[src/rtl/muldiv_pkg.sv]
// Shared types and constants for the multi-cycle multiply/divide sequencer.
package muldiv_pkg;

  localparam int MULDIV_DEFAULT_WIDTH = 16;
  localparam int CNT_WIDTH            = 5;

  typedef enum logic [1:0] {
    IDLE = 2'd0,
    RUN  = 2'd1,
    DONE = 2'd2
  } state_t;

endpackage

[src/rtl/muldiv_step.sv]
// One combinational iteration: shift-add multiply step or restoring-divide step.
module muldiv_step #(
  parameter int WIDTH = 16
) (
  input  logic             op_div,
  input  logic [WIDTH-1:0] acc,
  input  logic [WIDTH-1:0] q,
  input  logic [WIDTH-1:0] b,
  output logic [WIDTH-1:0] acc_next,
  output logic [WIDTH-1:0] q_next
);

  logic [WIDTH:0] sum;
  logic [WIDTH:0] rem_sh;
  logic [WIDTH:0] diff;

  // NOTE: every output gets a default before the branches so no latch is inferred.
  always_comb begin
    sum      = {1'b0, acc} + (q[0] ? {1'b0, b} : '0);
    rem_sh   = {acc, q[WIDTH-1]};
    diff     = rem_sh - {1'b0, b};
    acc_next = sum[WIDTH:1];
    q_next   = {sum[0], q[WIDTH-1:1]};
    if (op_div) begin
      // Remainder stays below the divisor, so the top bit of diff is a true sign.
      q_next = {q[WIDTH-2:0], ~diff[WIDTH]};
      acc_next = diff[WIDTH] ? rem_sh[WIDTH-1:0] : diff[WIDTH-1:0];
    end
  end

endmodule

[src/rtl/muldiv_sequencer.sv]
// Multi-cycle multiply/divide sequencer with pipeline stall and HI/LO result pair.
// Optional signed support is enabled by defining MULDIV_SIGNED_EN.
module muldiv_sequencer
  import muldiv_pkg::*;
#(
  parameter int WIDTH = MULDIV_DEFAULT_WIDTH
) (
  input  logic             clock,
  input  logic             reset,
  input  logic             start,
  input  logic             op_div,
  input  logic             op_signed,
  input  logic [WIDTH-1:0] operand_a,
  input  logic [WIDTH-1:0] operand_b,
  output logic             stall,
  output logic             ready,
  output logic [WIDTH-1:0] hi,
  output logic [WIDTH-1:0] lo,
  output logic             div_zero
);

  localparam logic [CNT_WIDTH-1:0] LAST_STEP = CNT_WIDTH'(WIDTH - 1);

  state_t                 state, state_next;
  logic [CNT_WIDTH-1:0]   cnt;
  logic [WIDTH-1:0]       acc, q, b_r, a_r;
  logic                   op_div_r;
  logic [WIDTH-1:0]       acc_step, q_step;
  logic [WIDTH-1:0]       mag_a, mag_b;
  logic [WIDTH-1:0]       res_hi, res_lo;
  logic                   last_step;

`ifdef MULDIV_SIGNED_EN
  logic                   sgn_a, sgn_b, neg_a, neg_b;
  logic [2*WIDTH-1:0]     prod;

  assign sgn_a = op_signed & operand_a[WIDTH-1];
  assign sgn_b = op_signed & operand_b[WIDTH-1];
  assign mag_a = sgn_a ? -operand_a : operand_a;
  assign mag_b = sgn_b ? -operand_b : operand_b;
`else
  logic                   unused_signed;

  assign unused_signed = op_signed;
  assign mag_a = operand_a;
  assign mag_b = operand_b;
`endif

  assign last_step = (state == RUN) && (cnt == LAST_STEP);

  muldiv_step #(.WIDTH(WIDTH)) u_step (
    .op_div   (op_div_r),
    .acc      (acc),
    .q        (q),
    .b        (b_r),
    .acc_next (acc_step),
    .q_next   (q_step)
  );

  always_comb begin
    res_hi = acc_step;
    res_lo = q_step;
`ifdef MULDIV_SIGNED_EN
    prod = {acc_step, q_step};
    if (!op_div_r && (neg_a ^ neg_b)) {res_hi, res_lo} = -prod;
    if (op_div_r && (neg_a ^ neg_b)) res_lo = -q_step;
    if (op_div_r && neg_a) res_hi = -acc_step;
`endif
    if (op_div_r && (b_r == '0)) begin
      res_lo = '1;
      res_hi = a_r;
    end
  end

  always_ff @(posedge clock or posedge reset) begin
    if (reset) state <= IDLE;
    else       state <= state_next;
  end

  always_comb begin
    state_next = state;
    stall      = 1'b0;
    case (state)
      IDLE: if (start) begin
        state_next = RUN;
        stall      = 1'b1;
      end
      RUN: begin
        stall = 1'b1;
        if (cnt == LAST_STEP) state_next = DONE;
      end
      default: state_next = IDLE;
    endcase
    if (reset) stall = 1'b0;
  end

  // NOTE: registers use non-blocking assignments so every flop samples pre-edge values.
  always_ff @(posedge clock or posedge reset) begin
    if (reset) begin
      cnt      <= '0;
      acc      <= '0;
      q        <= '0;
      b_r      <= '0;
      a_r      <= '0;
      op_div_r <= 1'b0;
      hi       <= '0;
      lo       <= '0;
      div_zero <= 1'b0;
      ready    <= 1'b0;
`ifdef MULDIV_SIGNED_EN
      neg_a    <= 1'b0;
      neg_b    <= 1'b0;
`endif
    end else begin
      ready <= 1'b0;
      if (state == IDLE && start) begin
        cnt      <= '0;
        acc      <= '0;
        q        <= op_div ? mag_a : mag_b;
        b_r      <= op_div ? mag_b : mag_a;
        a_r      <= operand_a;
        op_div_r <= op_div;
`ifdef MULDIV_SIGNED_EN
        neg_a    <= sgn_a;
        neg_b    <= sgn_b;
`endif
      end else if (state == RUN) begin
        acc <= acc_step;
        q   <= q_step;
        cnt <= cnt + 1'b1;
        if (last_step) begin
          cnt      <= '0;
          hi       <= res_hi;
          lo       <= res_lo;
          div_zero <= op_div_r && (b_r == '0);
          ready    <= 1'b1;
        end
      end
    end
  end

endmodule

[config.mk]
export PLATFORM = asap7
export DESIGN_NAME = muldiv_sequencer
export DESIGN_NICKNAME = d
export VERILOG_FILES = /design/src/rtl/muldiv_pkg.sv /design/src/rtl/muldiv_step.sv /design/src/rtl/muldiv_sequencer.sv
export SDC_FILE = /design/constraint.sdc
export NUM_CORES = 1
export LEC_CHECK = 0
export ABC_AREA = 1
export BUFFER_PORTS_ARGS = -buffer_cell BUFx2_ASAP7_75t_R
export CAP_MARGIN = 20
export CORE_AREA = 1 1 16.2 20.2
export CORNER = TC
export DETAILED_ROUTE_END_ITERATION = 6
export DIE_AREA = 0 0 17.2 21.2
export SLEW_MARGIN = 15
export SYNTH_ARGS = -nofsm -noshare
export SYNTH_HDL_FRONTEND = slang
export SYNTH_HIERARCHICAL = 1
export SYNTH_MINIMUM_KEEP_SIZE = 0
export SYNTH_SLANG_ARGS = --single-unit
export TNS_END_PERCENT = 100
[constraint.sdc]
# times in ps, capacitances in fF
create_clock -name clock -period 945 [get_ports clock]
set_clock_uncertainty 15 [all_clocks]
set_input_delay 94.5 -clock clock [delete_from_list [all_inputs] [get_ports clock]]
set_output_delay 94.5 -clock clock [all_outputs]
set_load 1 [all_outputs]
[asap7_excerpts/config.mk]
# Excerpt of asap7/config.mk
# A value set with ?= is a default, which the design's own settings replace.
export DONT_USE_CELLS          = *x1p*_ASAP7* *xp*_ASAP7*
export DONT_USE_CELLS          += SDF* ICG*
export IO_PLACER_H             ?= M4
export IO_PLACER_V             ?= M5
export PLACE_DENSITY ?= 0.60
export MIN_ROUTING_LAYER       ?= M2
export MIN_CLK_ROUTING_LAYER   ?= M4
export MAX_ROUTING_LAYER       ?= M7
[asap7_excerpts/tech.lef]
# Excerpt of asap7/lef/asap7_tech_1x_201209.lef
LAYER M1
  TYPE ROUTING ;
  DIRECTION VERTICAL ;
  PITCH 0.036 ;
  WIDTH 0.018 ;
END M1
LAYER M2
  TYPE ROUTING ;
  DIRECTION HORIZONTAL ;
  WIDTH 0.018 ;
  PITCH 0.045 0.036 ;
END M2
LAYER M3
  TYPE ROUTING ;
  DIRECTION VERTICAL ;
  PITCH 0.036 ;
  WIDTH 0.018 ;
END M3
LAYER M4
  TYPE ROUTING ;
  DIRECTION HORIZONTAL ;
  PITCH 0.048 ;
  WIDTH 0.024 ;
END M4
LAYER M5
  TYPE ROUTING ;
  DIRECTION VERTICAL ;
  PITCH 0.048 ;
  WIDTH 0.024 ;
END M5
LAYER M6
  TYPE ROUTING ;
  DIRECTION HORIZONTAL ;
  PITCH 0.064 ;
  WIDTH 0.032 ;
END M6
LAYER M7
  TYPE ROUTING ;
  DIRECTION VERTICAL ;
  PITCH 0.064 ;
  WIDTH 0.032 ;
  TYPE ROUTING ;
  DIRECTION VERTICAL ;
END M7
# Excerpt of asap7/lef/asap7sc7p5t_28_R_1x_220121a.lef
SITE asap7sc7p5t
  CLASS CORE ;
  SIZE 0.054 BY 0.270 ;
END asap7sc7p5t
[asap7_excerpts/setRC.tcl]
# Excerpt of asap7/setRC.tcl
# Resistance in kohm and capacitance in fF, per um of wire. Final timing uses extracted values instead.
set_layer_rc -layer M2 -resistance 4.62311E-02 -capacitance 1.84542E-01
set_layer_rc -layer M3 -resistance 3.63251E-02 -capacitance 1.53955E-01
set_layer_rc -layer M4 -resistance 2.03083E-02 -capacitance 1.89434E-01
set_layer_rc -layer M5 -resistance 1.93005E-02 -capacitance 1.71593E-01
set_layer_rc -layer M6 -resistance 1.18619E-02 -capacitance 1.76146E-01
set_layer_rc -layer M7 -resistance 1.25311E-02 -capacitance 1.47030E-01
set_wire_rc -signal -resistance 3.23151E-02 -capacitance 1.73323E-01
set_wire_rc -clock -resistance 5.13971E-02 -capacitance 1.44549E-01
[asap7_excerpts/cells.lib]
/* Parts of the Liberty data used for synthesis and timing (excerpt, values as in the source). It
   holds, for a selection of cell families, the type with the most instances after synthesis of the
   first run. It also covers part of the worst setup path after layout of the first run. Delay
   tables are given for some arcs of that path, cut to the rows and columns near its slews and
   loads. Of an arc's conditions, only those that set its delay on the path are kept. Further tables
   are examples, with their first few index points only. Units and nominal conditions, the same in
   each file, are given once. Other cells, attributes and tables are omitted. */
/* asap7/lib/NLDM/asap7sc7p5t_AO_RVT_TT_nldm_211120.lib.gz */
library (asap7sc7p5t_AO_RVT_TT_nldm_211120) {
  delay_model : table_lookup;
  capacitive_load_unit (1,ff);
  leakage_power_unit : "1pW";
  time_unit : "1ps";
  voltage_unit : "1V";
  nom_temperature : 25;
  nom_voltage : 0.7;
  operating_conditions (PVT_0P7V_25C) {
    process : 1;
    temperature : 25;
    voltage : 0.7;
  }
  lu_table_template (delay_template_7x7_x1) {
    variable_1 : input_net_transition;
    variable_2 : total_output_net_capacitance;
  }
  cell (AOI21x1_ASAP7_75t_R) {
    area : 0.11664;
    pin (Y) {
      direction : output;
      function : "(!A1 * !B) + (!A2 * !B)";
      timing () {
        related_pin : "A1";
        timing_sense : negative_unate;
        timing_type : combinational;
        cell_fall (delay_template_7x7_x1) {
          index_1 ("20, 40, 80");
          index_2 ("0.72, 1.44, 2.88");
          values ( \
            "12.3065, 14.8763, 19.2206", \
            "15.9235, 19.3821, 25.0564", \
            "20.5863, 25.2465, 32.6864" \
          );
        }
      }
    }
    pin (A1) {
      direction : input;
      capacitance : 1.11252;
    }
    pin (A2) {
      direction : input;
      capacitance : 0.963289;
    }
    pin (B) {
      direction : input;
      capacitance : 1.13437;
    }
  }
}
/* asap7/lib/NLDM/asap7sc7p5t_INVBUF_RVT_TT_nldm_220122.lib.gz */
library (asap7sc7p5t_INVBUF_RVT_TT_nldm_211120) {
  cell (INVx1_ASAP7_75t_R) {
    area : 0.04374;
    leakage_power () {
      value : 51.1588;
    }
    pin (Y) {
      direction : output;
      function : "!A";
    }
    pin (A) {
      direction : input;
      capacitance : 0.619928;
    }
  }
}
/* asap7/lib/NLDM/asap7sc7p5t_OA_RVT_TT_nldm_211120.lib.gz */
library (asap7sc7p5t_OA_RVT_TT_nldm_211120) {
  lu_table_template (delay_template_7x7_x1) {
    variable_1 : input_net_transition;
    variable_2 : total_output_net_capacitance;
  }
  power_lut_template (power_template_7x7_x1) {
    variable_1 : input_transition_time;
    variable_2 : total_output_net_capacitance;
  }
  cell (OAI21x1_ASAP7_75t_R) {
    area : 0.11664;
    leakage_power () {
      value : 140.085;
    }
    pin (Y) {
      direction : output;
      function : "(!A1 * !A2) + (!B)";
      timing () {
        related_pin : "A1";
        timing_sense : negative_unate;
        timing_type : combinational;
        cell_rise (delay_template_7x7_x1) {
          index_1 ("20, 40, 80");
          index_2 ("2.88, 5.76");
          values ( \
            "23.7343, 34.8714", \
            "30.292, 41.7025", \
            "39.9554, 54.438" \
          );
        }
      }
      internal_power () {
        related_pin : "B";
        when : "(!A1 * A2)";
        rise_power (power_template_7x7_x1) {
          index_1 ("5, 10");
          index_2 ("0.72, 1.44");
          values ( \
            "0.340016, 0.343668", \
            "0.330112, 0.336726" \
          );
        }
      }
    }
    pin (A1) {
      direction : input;
      capacitance : 1.1124;
    }
    pin (A2) {
      direction : input;
      capacitance : 0.952497;
    }
    pin (B) {
      direction : input;
      capacitance : 1.25069;
    }
  }
}
/* asap7/lib/NLDM/asap7sc7p5t_SEQ_RVT_TT_nldm_220123.lib */
library (asap7sc7p5t_SEQ_RVT_TT_nldm_220123) {
  power_lut_template (passive_power_template_7x1) {
    variable_1 : input_transition_time;
  }
  cell (DFFASRHQNx1_ASAP7_75t_R) {
    area : 0.37908;
    leakage_power () {
      value : 288.555;
    }
    pin (QN) {
      direction : output;
      function : "IQN";
    }
    pin (CLK) {
      direction : input;
      capacitance : 0.462899;
      internal_power () {
        when : "(!D * !RESETN * !SETN * !QN)";
        rise_power (passive_power_template_7x1) {
          index_1 ("5, 10");
          values ( \
            "0.267014, 0.264108" \
          );
        }
      }
    }
    pin (D) {
      direction : input;
      capacitance : 0.561679;
    }
    pin (RESETN) {
      direction : input;
      capacitance : 0.73979;
    }
    pin (SETN) {
      direction : input;
      capacitance : 1.07945;
    }
    ff (IQN,IQNN) {
      clear : "!SETN";
      clocked_on : "CLK";
      next_state : "!D";
      preset : "!RESETN";
    }
  }
}
/* asap7/lib/NLDM/asap7sc7p5t_SIMPLE_RVT_TT_nldm_211120.lib.gz */
library (asap7sc7p5t_SIMPLE_RVT_TT_nldm_211120) {
  lu_table_template (delay_template_7x7_x1) {
    variable_1 : input_net_transition;
    variable_2 : total_output_net_capacitance;
  }
  cell (NAND2x1_ASAP7_75t_R) {
    area : 0.08748;
    leakage_power () {
      value : 91.2355;
    }
    pin (Y) {
      direction : output;
      function : "(!A) + (!B)";
    }
    pin (A) {
      direction : input;
      capacitance : 0.990183;
    }
    pin (B) {
      direction : input;
      capacitance : 0.990331;
    }
  }
  cell (NOR2x1_ASAP7_75t_R) {
    area : 0.08748;
    leakage_power () {
      value : 82.0628;
    }
    pin (Y) {
      direction : output;
      function : "(!A * !B)";
      timing () {
        related_pin : "A";
        timing_sense : negative_unate;
        timing_type : combinational;
        cell_rise (delay_template_7x7_x1) {
          index_1 ("20, 40");
          index_2 ("0.72, 1.44");
          values ( \
            "13.4771, 16.6966", \
            "16.7342, 20.6124" \
          );
        }
      }
    }
    pin (A) {
      direction : input;
      capacitance : 1.00136;
    }
    pin (B) {
      direction : input;
      capacitance : 1.01718;
    }
  }
  cell (XOR2x2_ASAP7_75t_R) {
    area : 0.16038;
    pin (Y) {
      direction : output;
      function : "(A * !B) + (!A * B)";
      timing () {
        related_pin : "A";
        timing_sense : negative_unate;
        timing_type : combinational;
        when : "B";
        cell_rise (delay_template_7x7_x1) {
          index_1 ("20, 40");
          index_2 ("5.76, 11.52, 23.04");
          values ( \
            "47.3287, 59.2474, 82.2672", \
            "52.5525, 64.4496, 87.4534" \
          );
        }
      }
    }
    pin (A) {
      direction : input;
      capacitance : 0.920837;
    }
    pin (B) {
      direction : input;
      capacitance : 0.972031;
    }
  }
}
# Use of the excerpt's cells after synthesis of the first run
[synth_cell_usage] cell="INVx1" count=194 area_um2=8.486
[synth_cell_usage] cell="NOR2x1" count=119 area_um2=10.410
[synth_cell_usage] cell="DFFASRHQNx1" count=106 area_um2=40.182
[synth_cell_usage] cell="OAI21x1" count=97 area_um2=11.314
[synth_cell_usage] cell="NAND2x1" count=93 area_um2=8.136
[synth_cell_usage] cell="AOI21x1" count=90 area_um2=10.498
[synth_cell_usage] cell="XOR2x2" count=34 area_um2=5.453
[synth_cell_usage] cell="other types (31)" count=331 area_um2=33.592
[synth_cell_usage] cell="total" count=1064 area_um2=128.071

# Worst setup path after layout of the first run, arc by arc
# Loads are pin plus wire capacitance. Wire resistance can move a delay away from a plain table lookup.
[layout_path_start] path_type="reg-to-reg" launch_clk_at_ps=67.3
[layout_arcs] cell="DFFASRHQNx1" pins="CLK->QN" edges="rise->fall" wire_delay_in_ps=0.0 in_slew_ps=31.8 output_load_fF=0.66 cell_delay_ps=60.2
[layout_arcs] cell="INVx1" pins="A->Y" edges="fall->rise" wire_delay_in_ps=0.0 in_slew_ps=20.2 output_load_fF=7.83 cell_delay_ps=39.4
[layout_arcs] cell="NOR2x1" pins="A->Y" edges="rise->fall" wire_delay_in_ps=3.0 in_slew_ps=75.9 output_load_fF=1.54 cell_delay_ps=29.2
[layout_arcs] cell="FAx1" pins="CI->CON" edges="fall->rise" wire_delay_in_ps=0.1 in_slew_ps=29.7 output_load_fF=0.90 cell_delay_ps=27.6
[layout_arcs] cell="INVx1" pins="A->Y" edges="rise->fall" wire_delay_in_ps=0.1 in_slew_ps=41.1 output_load_fF=2.08 cell_delay_ps=21.0
[layout_arcs] cell="NOR2x1" pins="A->Y" edges="fall->rise" wire_delay_in_ps=0.1 in_slew_ps=24.1 output_load_fF=1.10 cell_delay_ps=15.9
[layout_arcs] cell="OAI21x1" pins="A2->Y" edges="rise->fall" wire_delay_in_ps=0.1 in_slew_ps=15.9 output_load_fF=4.04 cell_delay_ps=19.9
[layout_arcs] cell="OAI21x1" pins="A1->Y" edges="fall->rise" wire_delay_in_ps=0.7 in_slew_ps=31.6 output_load_fF=4.03 cell_delay_ps=31.8
[layout_arcs] cell="AOI21x1" pins="A1->Y" edges="rise->fall" wire_delay_in_ps=0.8 in_slew_ps=45.4 output_load_fF=2.12 cell_delay_ps=22.9
[layout_arcs] cell="XOR2x2" pins="A->Y" edges="fall->rise" wire_delay_in_ps=0.2 in_slew_ps=26.3 output_load_fF=21.82 cell_delay_ps=79.1
[layout_arcs] cell="AO21x1" pins="A1->Y" edges="rise->rise" wire_delay_in_ps=6.7 in_slew_ps=108.8 output_load_fF=1.69 cell_delay_ps=34.4
[layout_arcs] cell="AND3x1" pins="C->Y" edges="rise->rise" wire_delay_in_ps=0.1 in_slew_ps=21.4 output_load_fF=0.56 cell_delay_ps=25.4
[layout_arcs] cell="AO221x1" pins="C->Y" edges="rise->rise" wire_delay_in_ps=0.0 in_slew_ps=12.9 output_load_fF=0.61 cell_delay_ps=20.0
[layout_path_end] arrival_time_ps=506.1 required_time_ps=980.2 path_slack_ps=474.2

==> results of run 1 <==
## final cells by class
cell class	count	area [µm²]	share of cell area, %
multi-input combinational	698	73.4	52.7
sequential	106	40.2	28.8
inverter	200	8.88	6.37
timing repair buffer	80	5.98	4.29
tie	106	4.64	3.33
tap	140	4.08	2.93
clock buffer	13	1.68	1.20
clock inverter	3	0.525	0.377
## how the worst min path moves through the flow
| stage | from | slack (ps) | depth (start not counted) | endpoint |
|---|---|---|---|---|
| finish | operand_a[15] | 27 | 2 | a_r[15] |
| CTS | operand_a[15] | 26 | 2 | a_r[15] |
| detailed placement | div_zero | 43 | 1 | div_zero |
| floorplan | div_zero | 40 | 1 | div_zero |
| global route | operand_a[13] | 20 | 2 | a_r[13] |
| global placement | div_zero | 42 | 1 | div_zero |
## where the power goes
part | total [W] | internal, W | switching, W
Clock | 0.0000815 | 0.0000352 | 0.0000462
Combinational | 0.000897 | 0.000362 | 0.000535
Sequential | 0.000258 | 0.000224 | 0.0000347
## state kept, by name (all words and copies together), names as in the netlist
name	count
op_div_r	1
state	2
acc	16
q	16
hi	16
lo	16
ready	1
div_zero	1
b_r	16
cnt	5
a_r	16
## per-stage QoR
| stage | utilization [%] | std cells | worst slack [ps] |
|---|---|---|---|
| 2_1_floorplan | - | 1169 | 526 |
| 3_3_place_gp | 47.8 | 1330 | 480 |
| 3_5_place_dp | 47.8 | 1330 | 473 |
| 4_1_cts | 48.6 | 1346 | 475 |
| 5_1_grt | 48.6 | 1346 | 457 |
| 6_report | 48.6 | 1346 | 474 |
## Yosys cell counts
library cell  instances
INVx1               194
NOR2x1              119
DFFASRHQNx1         106
OAI21x1              97
NAND2x1              93
AOI21x1              90
AO21x1               75
AND2x2               58
BUFx2                38
XOR2x2               34
AND3x1               31
AO32x1               18
AO221x1              17
OA211x2              16
OA21x2               10
NAND3x1               8
BUFx3                 7
BUFx6f                6
OR2x2                 6
INVx2                 5
OR3x1                 5
NOR2x2                4
XNOR2x2               4
BUFx12f               3
BUFx4f                3
NOR3x1                3
BUFx5                 2
FAx1                  2
AOI211x1              1
AOI22x1               1
INVx3                 1
MAJx2                 1
NAND2x2               1
NAND3x2               1
OAI22x1               1
TIEHIx1               1
XNOR2x1               1
XOR2x1                1
## cell families after synthesis
family | count (synthesis) | synth area share, %
and+or+nand+nor | 329 | 23.5
AOI/OAI and AO/OA | 326 | 28.3
buffers and inverters | 259 | 11.3
DFF | 106 | 31.4
xor gates and xnor gates | 40 | 5.03
adders and majority gates | 3 | 0.421
other | 1 | 0.0342
## cell usage in the layout, fill, tap and decap left out, types with 6 or more instances in the layout
| master | Yosys | layout |
|---|---|---|
| AND2x2 | 58 | 58 |
| AND3x1 | 31 | 31 |
| AO21x1 | 75 | 75 |
| AO221x1 | 17 | 17 |
| AO32x1 | 18 | 18 |
| AOI21x1 | 90 | 90 |
| BUFx2 | 38 | 70 |
| BUFx3 | 7 | 10 |
| BUFx4 | 0 | 9 |
| DFFASRHQNx1 | 106 | 106 |
| INVx1 | 194 | 193 |
| NAND2x1 | 93 | 93 |
| NAND3x1 | 8 | 8 |
| NOR2x1 | 119 | 119 |
| OA211x2 | 16 | 16 |
| OA21x2 | 10 | 10 |
| OAI21x1 | 97 | 97 |
| OR2x2 | 6 | 6 |
| TIEHIx1 | 1 | 106 |
| XOR2x2 | 34 | 34 |
## critical path: stages (launching register included)
cell and delay, ps:
DFFASRHQNx1 60, INVx1 39, NOR2x1 29, FAx1 28, INVx1 21, NOR2x1 16
OAI21x1 20, OAI21x1 32, AOI21x1 23, XOR2x2 79, AO21x1 34, AND3x1 25
AO221x1 20
## per-layer routing
| layer | part of all wire, % | GRT usage (%) | vias up | routed length, µm |
|---|---|---|---|---|
| M7 | 0 | 0 | - | 0 |
| M5 | 2.4 | 2.20 | 0 | 64 |
| M1 | - | - | 3559 | - |
| M4 | 5.0 | 1.33 | 60 | 133 |
| M2 | 40 | 20.5 | 5076 | 1050 |
| M6 | 0 | 0 | 0 | 0 |
| M3 | 53 | 19.6 | 335 | 1400 |
==> summary.txt, run 1 <==
Placed design
  • Dpl hpwl: between 2000 and 2500 µm
  • Placed cell area: approximately 140 µm²
  • Port Buffers: 70
  • Routability Congestion: between 0.5 and 0.6

Worst setup path
  • Crit path DAT: between 500 and 600 ps
  • Critical path class: reg -> reg
  • CP endpoint: q[0]
  • Critical R2R Launch: q[15]
  • Worst-path maximum fanout: 17
  • CP Launch Type: flop
  • Reg-to-Reg End: q[0]
  • Reg2Reg Depth: 12
  • Crit. End Element: flop
  • Data required, critical path: around 980 ps
  • Critical path origin: q[15]
  • Reg2Reg Setup Slack: 474 ps

Clock network
  • Setup repair bufs after CTS: 0
  • Root Buffer: BUFx4
  • Worst-path clk slew: ~33 ps
  • CTS Buf Count: 9
  • Sink Count: between 100 and 150
  • Maximum clock insertion buffer count: 2
  • H-tree depth: 3
  • CTS tree: built
  • Clock Latency Late Sink: around 70 ps
  • Resized Gates After CTS: 0
  • Hold_buf cts: 0

Detailed routing
  • WL final: about 2700 µm
  • DR pass1 iterations: 4
  • Post-route ant nets: 0
  • DR iter-0 viols: ~210
  • Via count: ~9,000
  • Residual DRC: 0
  • Routed wire per std cell: between 1.5 and 2 µm
  • Post-DR vias/cell: roughly 6.7

Global route
  • First-pass GRT wire length: around 4300 µm
  • Largest net degree at the start of global routing: between 60 and 70
  • Total gr overflow: 0
  • Number of global-route vias before repair: between 8,000 and 9,000
  • GR Util All Layers: approximately 9.0%

Pwr
  • Power Dens Cells: approximately 8900 nW/µm²
  • Leak: roughly 89 nW
  • Max VDD drop: about 3.2 mV
  • Total Power: about 0.0012 W

Timing
  • # setup viols final: 0
  • Max frequency: around 2100 MHz
  • RSZ-0062 raised after global routing: false
  • Fin. Hold Viols: 0
  • Worst Tran Pin Value: 215 ps
  • Tcrit/Tclk final: about 50%
  • Min Hold Slack: about 27 ps
  • Slew Viols, Final: 0
  • TNS Setup: 0 ps
  • Rel. slew slack: 32.8%
  • Min Tclk post-route: between 400 and 500 ps

Floorplan
  • Die height: approximately 21 µm
  • FP Rows: 70
  • Core Area: about 290 µm²
  • Starting Density: around 45%
  • I/O Pins: ~70
  • Die W: 17.2 µm
  • Die footprint: about 360 µm²

Cells and area
  • Number of diodes: 0
  • Fin nets: 1,240
  • Fin area: 139 µm²
  • Share of layout cells above drive strength 1: about a fifth
  • Area grow syn2layout: 8.79%
  • Layout filler cell count: ~1,600

Worst hold path
  • Hold Crit Class: in -> reg

Synthesis
  • Cell taking the most area after synthesis: DFFASRHQNx1
  • Netlist cell types: 38
  • Yosys top cell area share: 31.4%
  • YS warnings: 33
  • Register area share after synthesis: 31.4%
  • Seq cells post-synth: around 110
  • Mean Syn Cell Area: 0.120 µm²
  • Cell Area, Synth: approximately 130 µm²
  • Dominant cells by area after synthesis: DFFASRHQNx1, OAI21x1, AOI21x1
  • Mapped Cells: ~1,100

Status
  • Status: complete, no violations

Job
  • Max_cap viols: 0
No activity file was read; power rests on OpenSTA's default activity.
==> inputs of run 2 (changes only) <==
--- a/config.mk
+++ b/config.mk
@@ -12,6 +12,7 @@
 export CORNER = TC
 export DETAILED_ROUTE_END_ITERATION = 6
 export DIE_AREA = 0 0 17.2 21.2
+export PLACE_DENSITY = 0.66
 export SLEW_MARGIN = 15
 export SYNTH_ARGS = -nofsm -noshare
 export SYNTH_HDL_FRONTEND = slang
==> constraint.sdc (replaced) <==
# times in ps, capacitances in fF
create_clock -name clock -period 380 [get_ports clock]
set_clock_uncertainty 15 [all_clocks]
set_input_delay 38 -clock clock [delete_from_list [all_inputs] [get_ports clock]]
set_output_delay 38 -clock clock [all_outputs]
set_load 1 [all_outputs]
==> summary.txt, run 2 (synthesis gave the netlist of run 1 again) <==
Placed design
  • Dpl hpwl: 2200 µm (+9.3%)
  • Port Buffers: 70 (unchanged)
  • Routability Congestion: 0.557 (+2.6%)
  • Pre-CTS WS: -18.0 ps (-491 ps)

Floorplan
  • Core Area: 287 µm² (unchanged)
  • I/O Pins: 72 (unchanged)
  • Die footprint: 365 µm² (unchanged)
  • Starting Density: 44.7% (unchanged)
  • FP Rows: 70 (unchanged)
  • Die height: 21.2 µm (unchanged)
  • Die W: 17.2 µm (unchanged)

Status
  • Status: finished, violations left
  • Failing checks: negative setup slack

Detailed routing
  • Routed wire per std cell: 1.91 µm (-3.0%)
  • DR pass1 iterations: 4 (unchanged)
  • Post-DR vias/cell: 6.65 (-0.85%)
  • Via count: 10,000 (+11%)
  • Residual DRC: 0 (unchanged)
  • Routed M3 length: 1580 µm (+13%)
  • WL final: 2880 µm (+8.6%)
  • Wl on M2: 1030 µm (-2.0%)
  • Post-route ant nets: 0 (unchanged)
  • WL M4: 201 µm (+51%)
  • DR iter-0 viols: 197 (-7.1%)

Job
  • Max_cap viols: 0 (unchanged)

Global route
  • First-pass GRT wire length: 4530 µm (+5.2%)
  • Total gr overflow: 0 (unchanged)
  • GR Util All Layers: 9.57% (+0.54 points)
  • Largest net degree at the start of global routing: 69 (unchanged)
  • Number of global-route vias before repair: 9,287 (+8.0%)

Worst setup path
  • Critical-path cell list: INVx3 -> BUFx6f -> BUFx6f -> NAND3x2 -> NAND2x1 -> INVx1 -> NAND2x1 -> INVx2 -> BUFx3 -> NAND2x1 -> OAI21x1 -> OA21x2 -> OAI21x1 -> OAI21x1 -> AO32x1
  • Worst-path maximum fanout: 8 (-9)
  • Data required, critical path: 431 ps (-549 ps)
  • Critical Path Max Stage Delay: 70 ps (-10 ps)
  • CP Launch Type: flop
  • Critical path class: reg -> reg
  • Crit path DAT: 440 ps (-66 ps)
  • Crit. End Element: flop
  • CP max-delay cell: DFFASRHQNx1

Clock network
  • CTS Buf Count: 9 (unchanged)
  • Root Buffer: BUFx4
  • Worst-path clk slew: 31 ps (about the same)
  • Maximum clock insertion buffer count: 2 (unchanged)
  • CTS tree: built
  • H-tree depth: 3 (unchanged)
  • Clock Latency Late Sink: 70 ps (about the same)
  • Sink Count: 106 (unchanged)

Timing
  • Max frequency: 2570 MHz (+21%)
  • # setup viols final: 29 (+29)
  • Min Tclk post-route: 389 ps (-82.1 ps)
  • Tcrit/Tclk final: 102% (+52 points)
  • Setup ws final: -8.72 ps (-483 ps)
  • RSZ-0062 raised after global routing: true
  • Fin. Hold Viols: 0 (unchanged)
  • Rel. slew slack: 48.1% (+15 points)
  • TNS Setup: -118 ps (-118 ps)
  • Slew Viols, Final: 0 (unchanged)
  • Worst Tran Pin Value: 166 ps (-48.9 ps)

Worst hold path
  • Hold Crit Class: in -> reg

Pwr
  • Max VDD drop: 6.47 mV (+100%)
  • Power Dens Cells: 22,600 nW/µm² (+150%)
  • Leak: 110 nW (+24%)

Cells and area
  • Area grow syn2layout: 20.7%
  • Share of layout cells above drive strength 1: 31.0% (+11 points)
  • Final core utilization: 53.9% (+5.3 points)
  • Fin nets: 1,402 (+13%)
  • Most frequent cells in the layout: INVx1, BUFx3, NOR2x1, BUFx2
  • Number of diodes: 0 (unchanged)
  • Commonest non-fill, non-tap cell in the layout: INVx1
[run 2: cell types whose count changed in the layout (fill, tap and decap cells not counted), sizes merged]
| cell | delta |
|---|---|
| INV | +1 |
| BUF | +162 |
| CKINVDC | -1 |
[run 2: final cells by class]
cell class	instances	area (µm²)
Multi-Input combinational cell	698	74.1
Sequential cell	106	40.2
Fill cell	1633	132
Tap cell	140	4.08
Tie cell	106	4.64
Inverter	200	9.05
Clock inverter	3	0.277
Timing Repair Buffer	242	20.8
Clock buffer	13	1.34
[run 2: stage by stage]
step / hold WS, ps / total power (W) / std cells / instance area (µm²)
after floorplan: 30.9 / 0.00272 / 1169 / 133
after global placement: 41.6 / 0.00315 / 1430 / 147
after detailed placement: 42.3 / 0.00317 / 1430 / 147
after CTS: 3.50 / 0.00344 / 1501 / 153
after global routing: 1.87 / 0.00362 / 1508 / 155
final: 4.91 / 0.00349 / 1508 / 155
[run 2: path summary, 6_finish.rpt]
| path | from | endpoint | slack, ps | cells past startpoint |
|---|---|---|---|---|
| setup / recovery | q[0] | acc[11] | -9 | 15 |
| hold / removal | operand_a[7] | a_r[7] | 5 | 4 |
| setup reg to reg | q[0] | acc[11] | -9 | 15 |
| hold reg to reg | div_zero | div_zero | 41 | 1 |
| max in group asynchronous | reset | div_zero | 242 | 5 |
| min in group asynchronous | reset | lo[2] | 8 | 4 |
[run 2: where the power goes]
group	switching (W)	internal (W)
combinational	0.00146	0.00121
clock	0.000115	0.0000660
sequential	0.0000887	0.000556
total	0.00166	0.00183
[run 2: routing by layer]
metal  share of wire [%]  GRT usage (%)
M3                    55           21.8
M5                   2.4           2.20
M4                   7.0           1.66
M6                     0              0
M7                     0              0
M2                    36           20.4
[run 2: worst max-delay path, delay by kind of cell, from the launching register on]
kind            cells  cell delay (ps)
compound gates      5              115
buf+inv             6              124
flops               1               70
simple gates        4               55
[run 2: timing repair]
item	CTS	global route
cloned	2	1
hold buffers	34	0
pin swaps	28	26
setup buffers	19	6
endpoints found under the hold margin	85	0
resized for setup	19	14
endpoints found under the setup margin	34	35
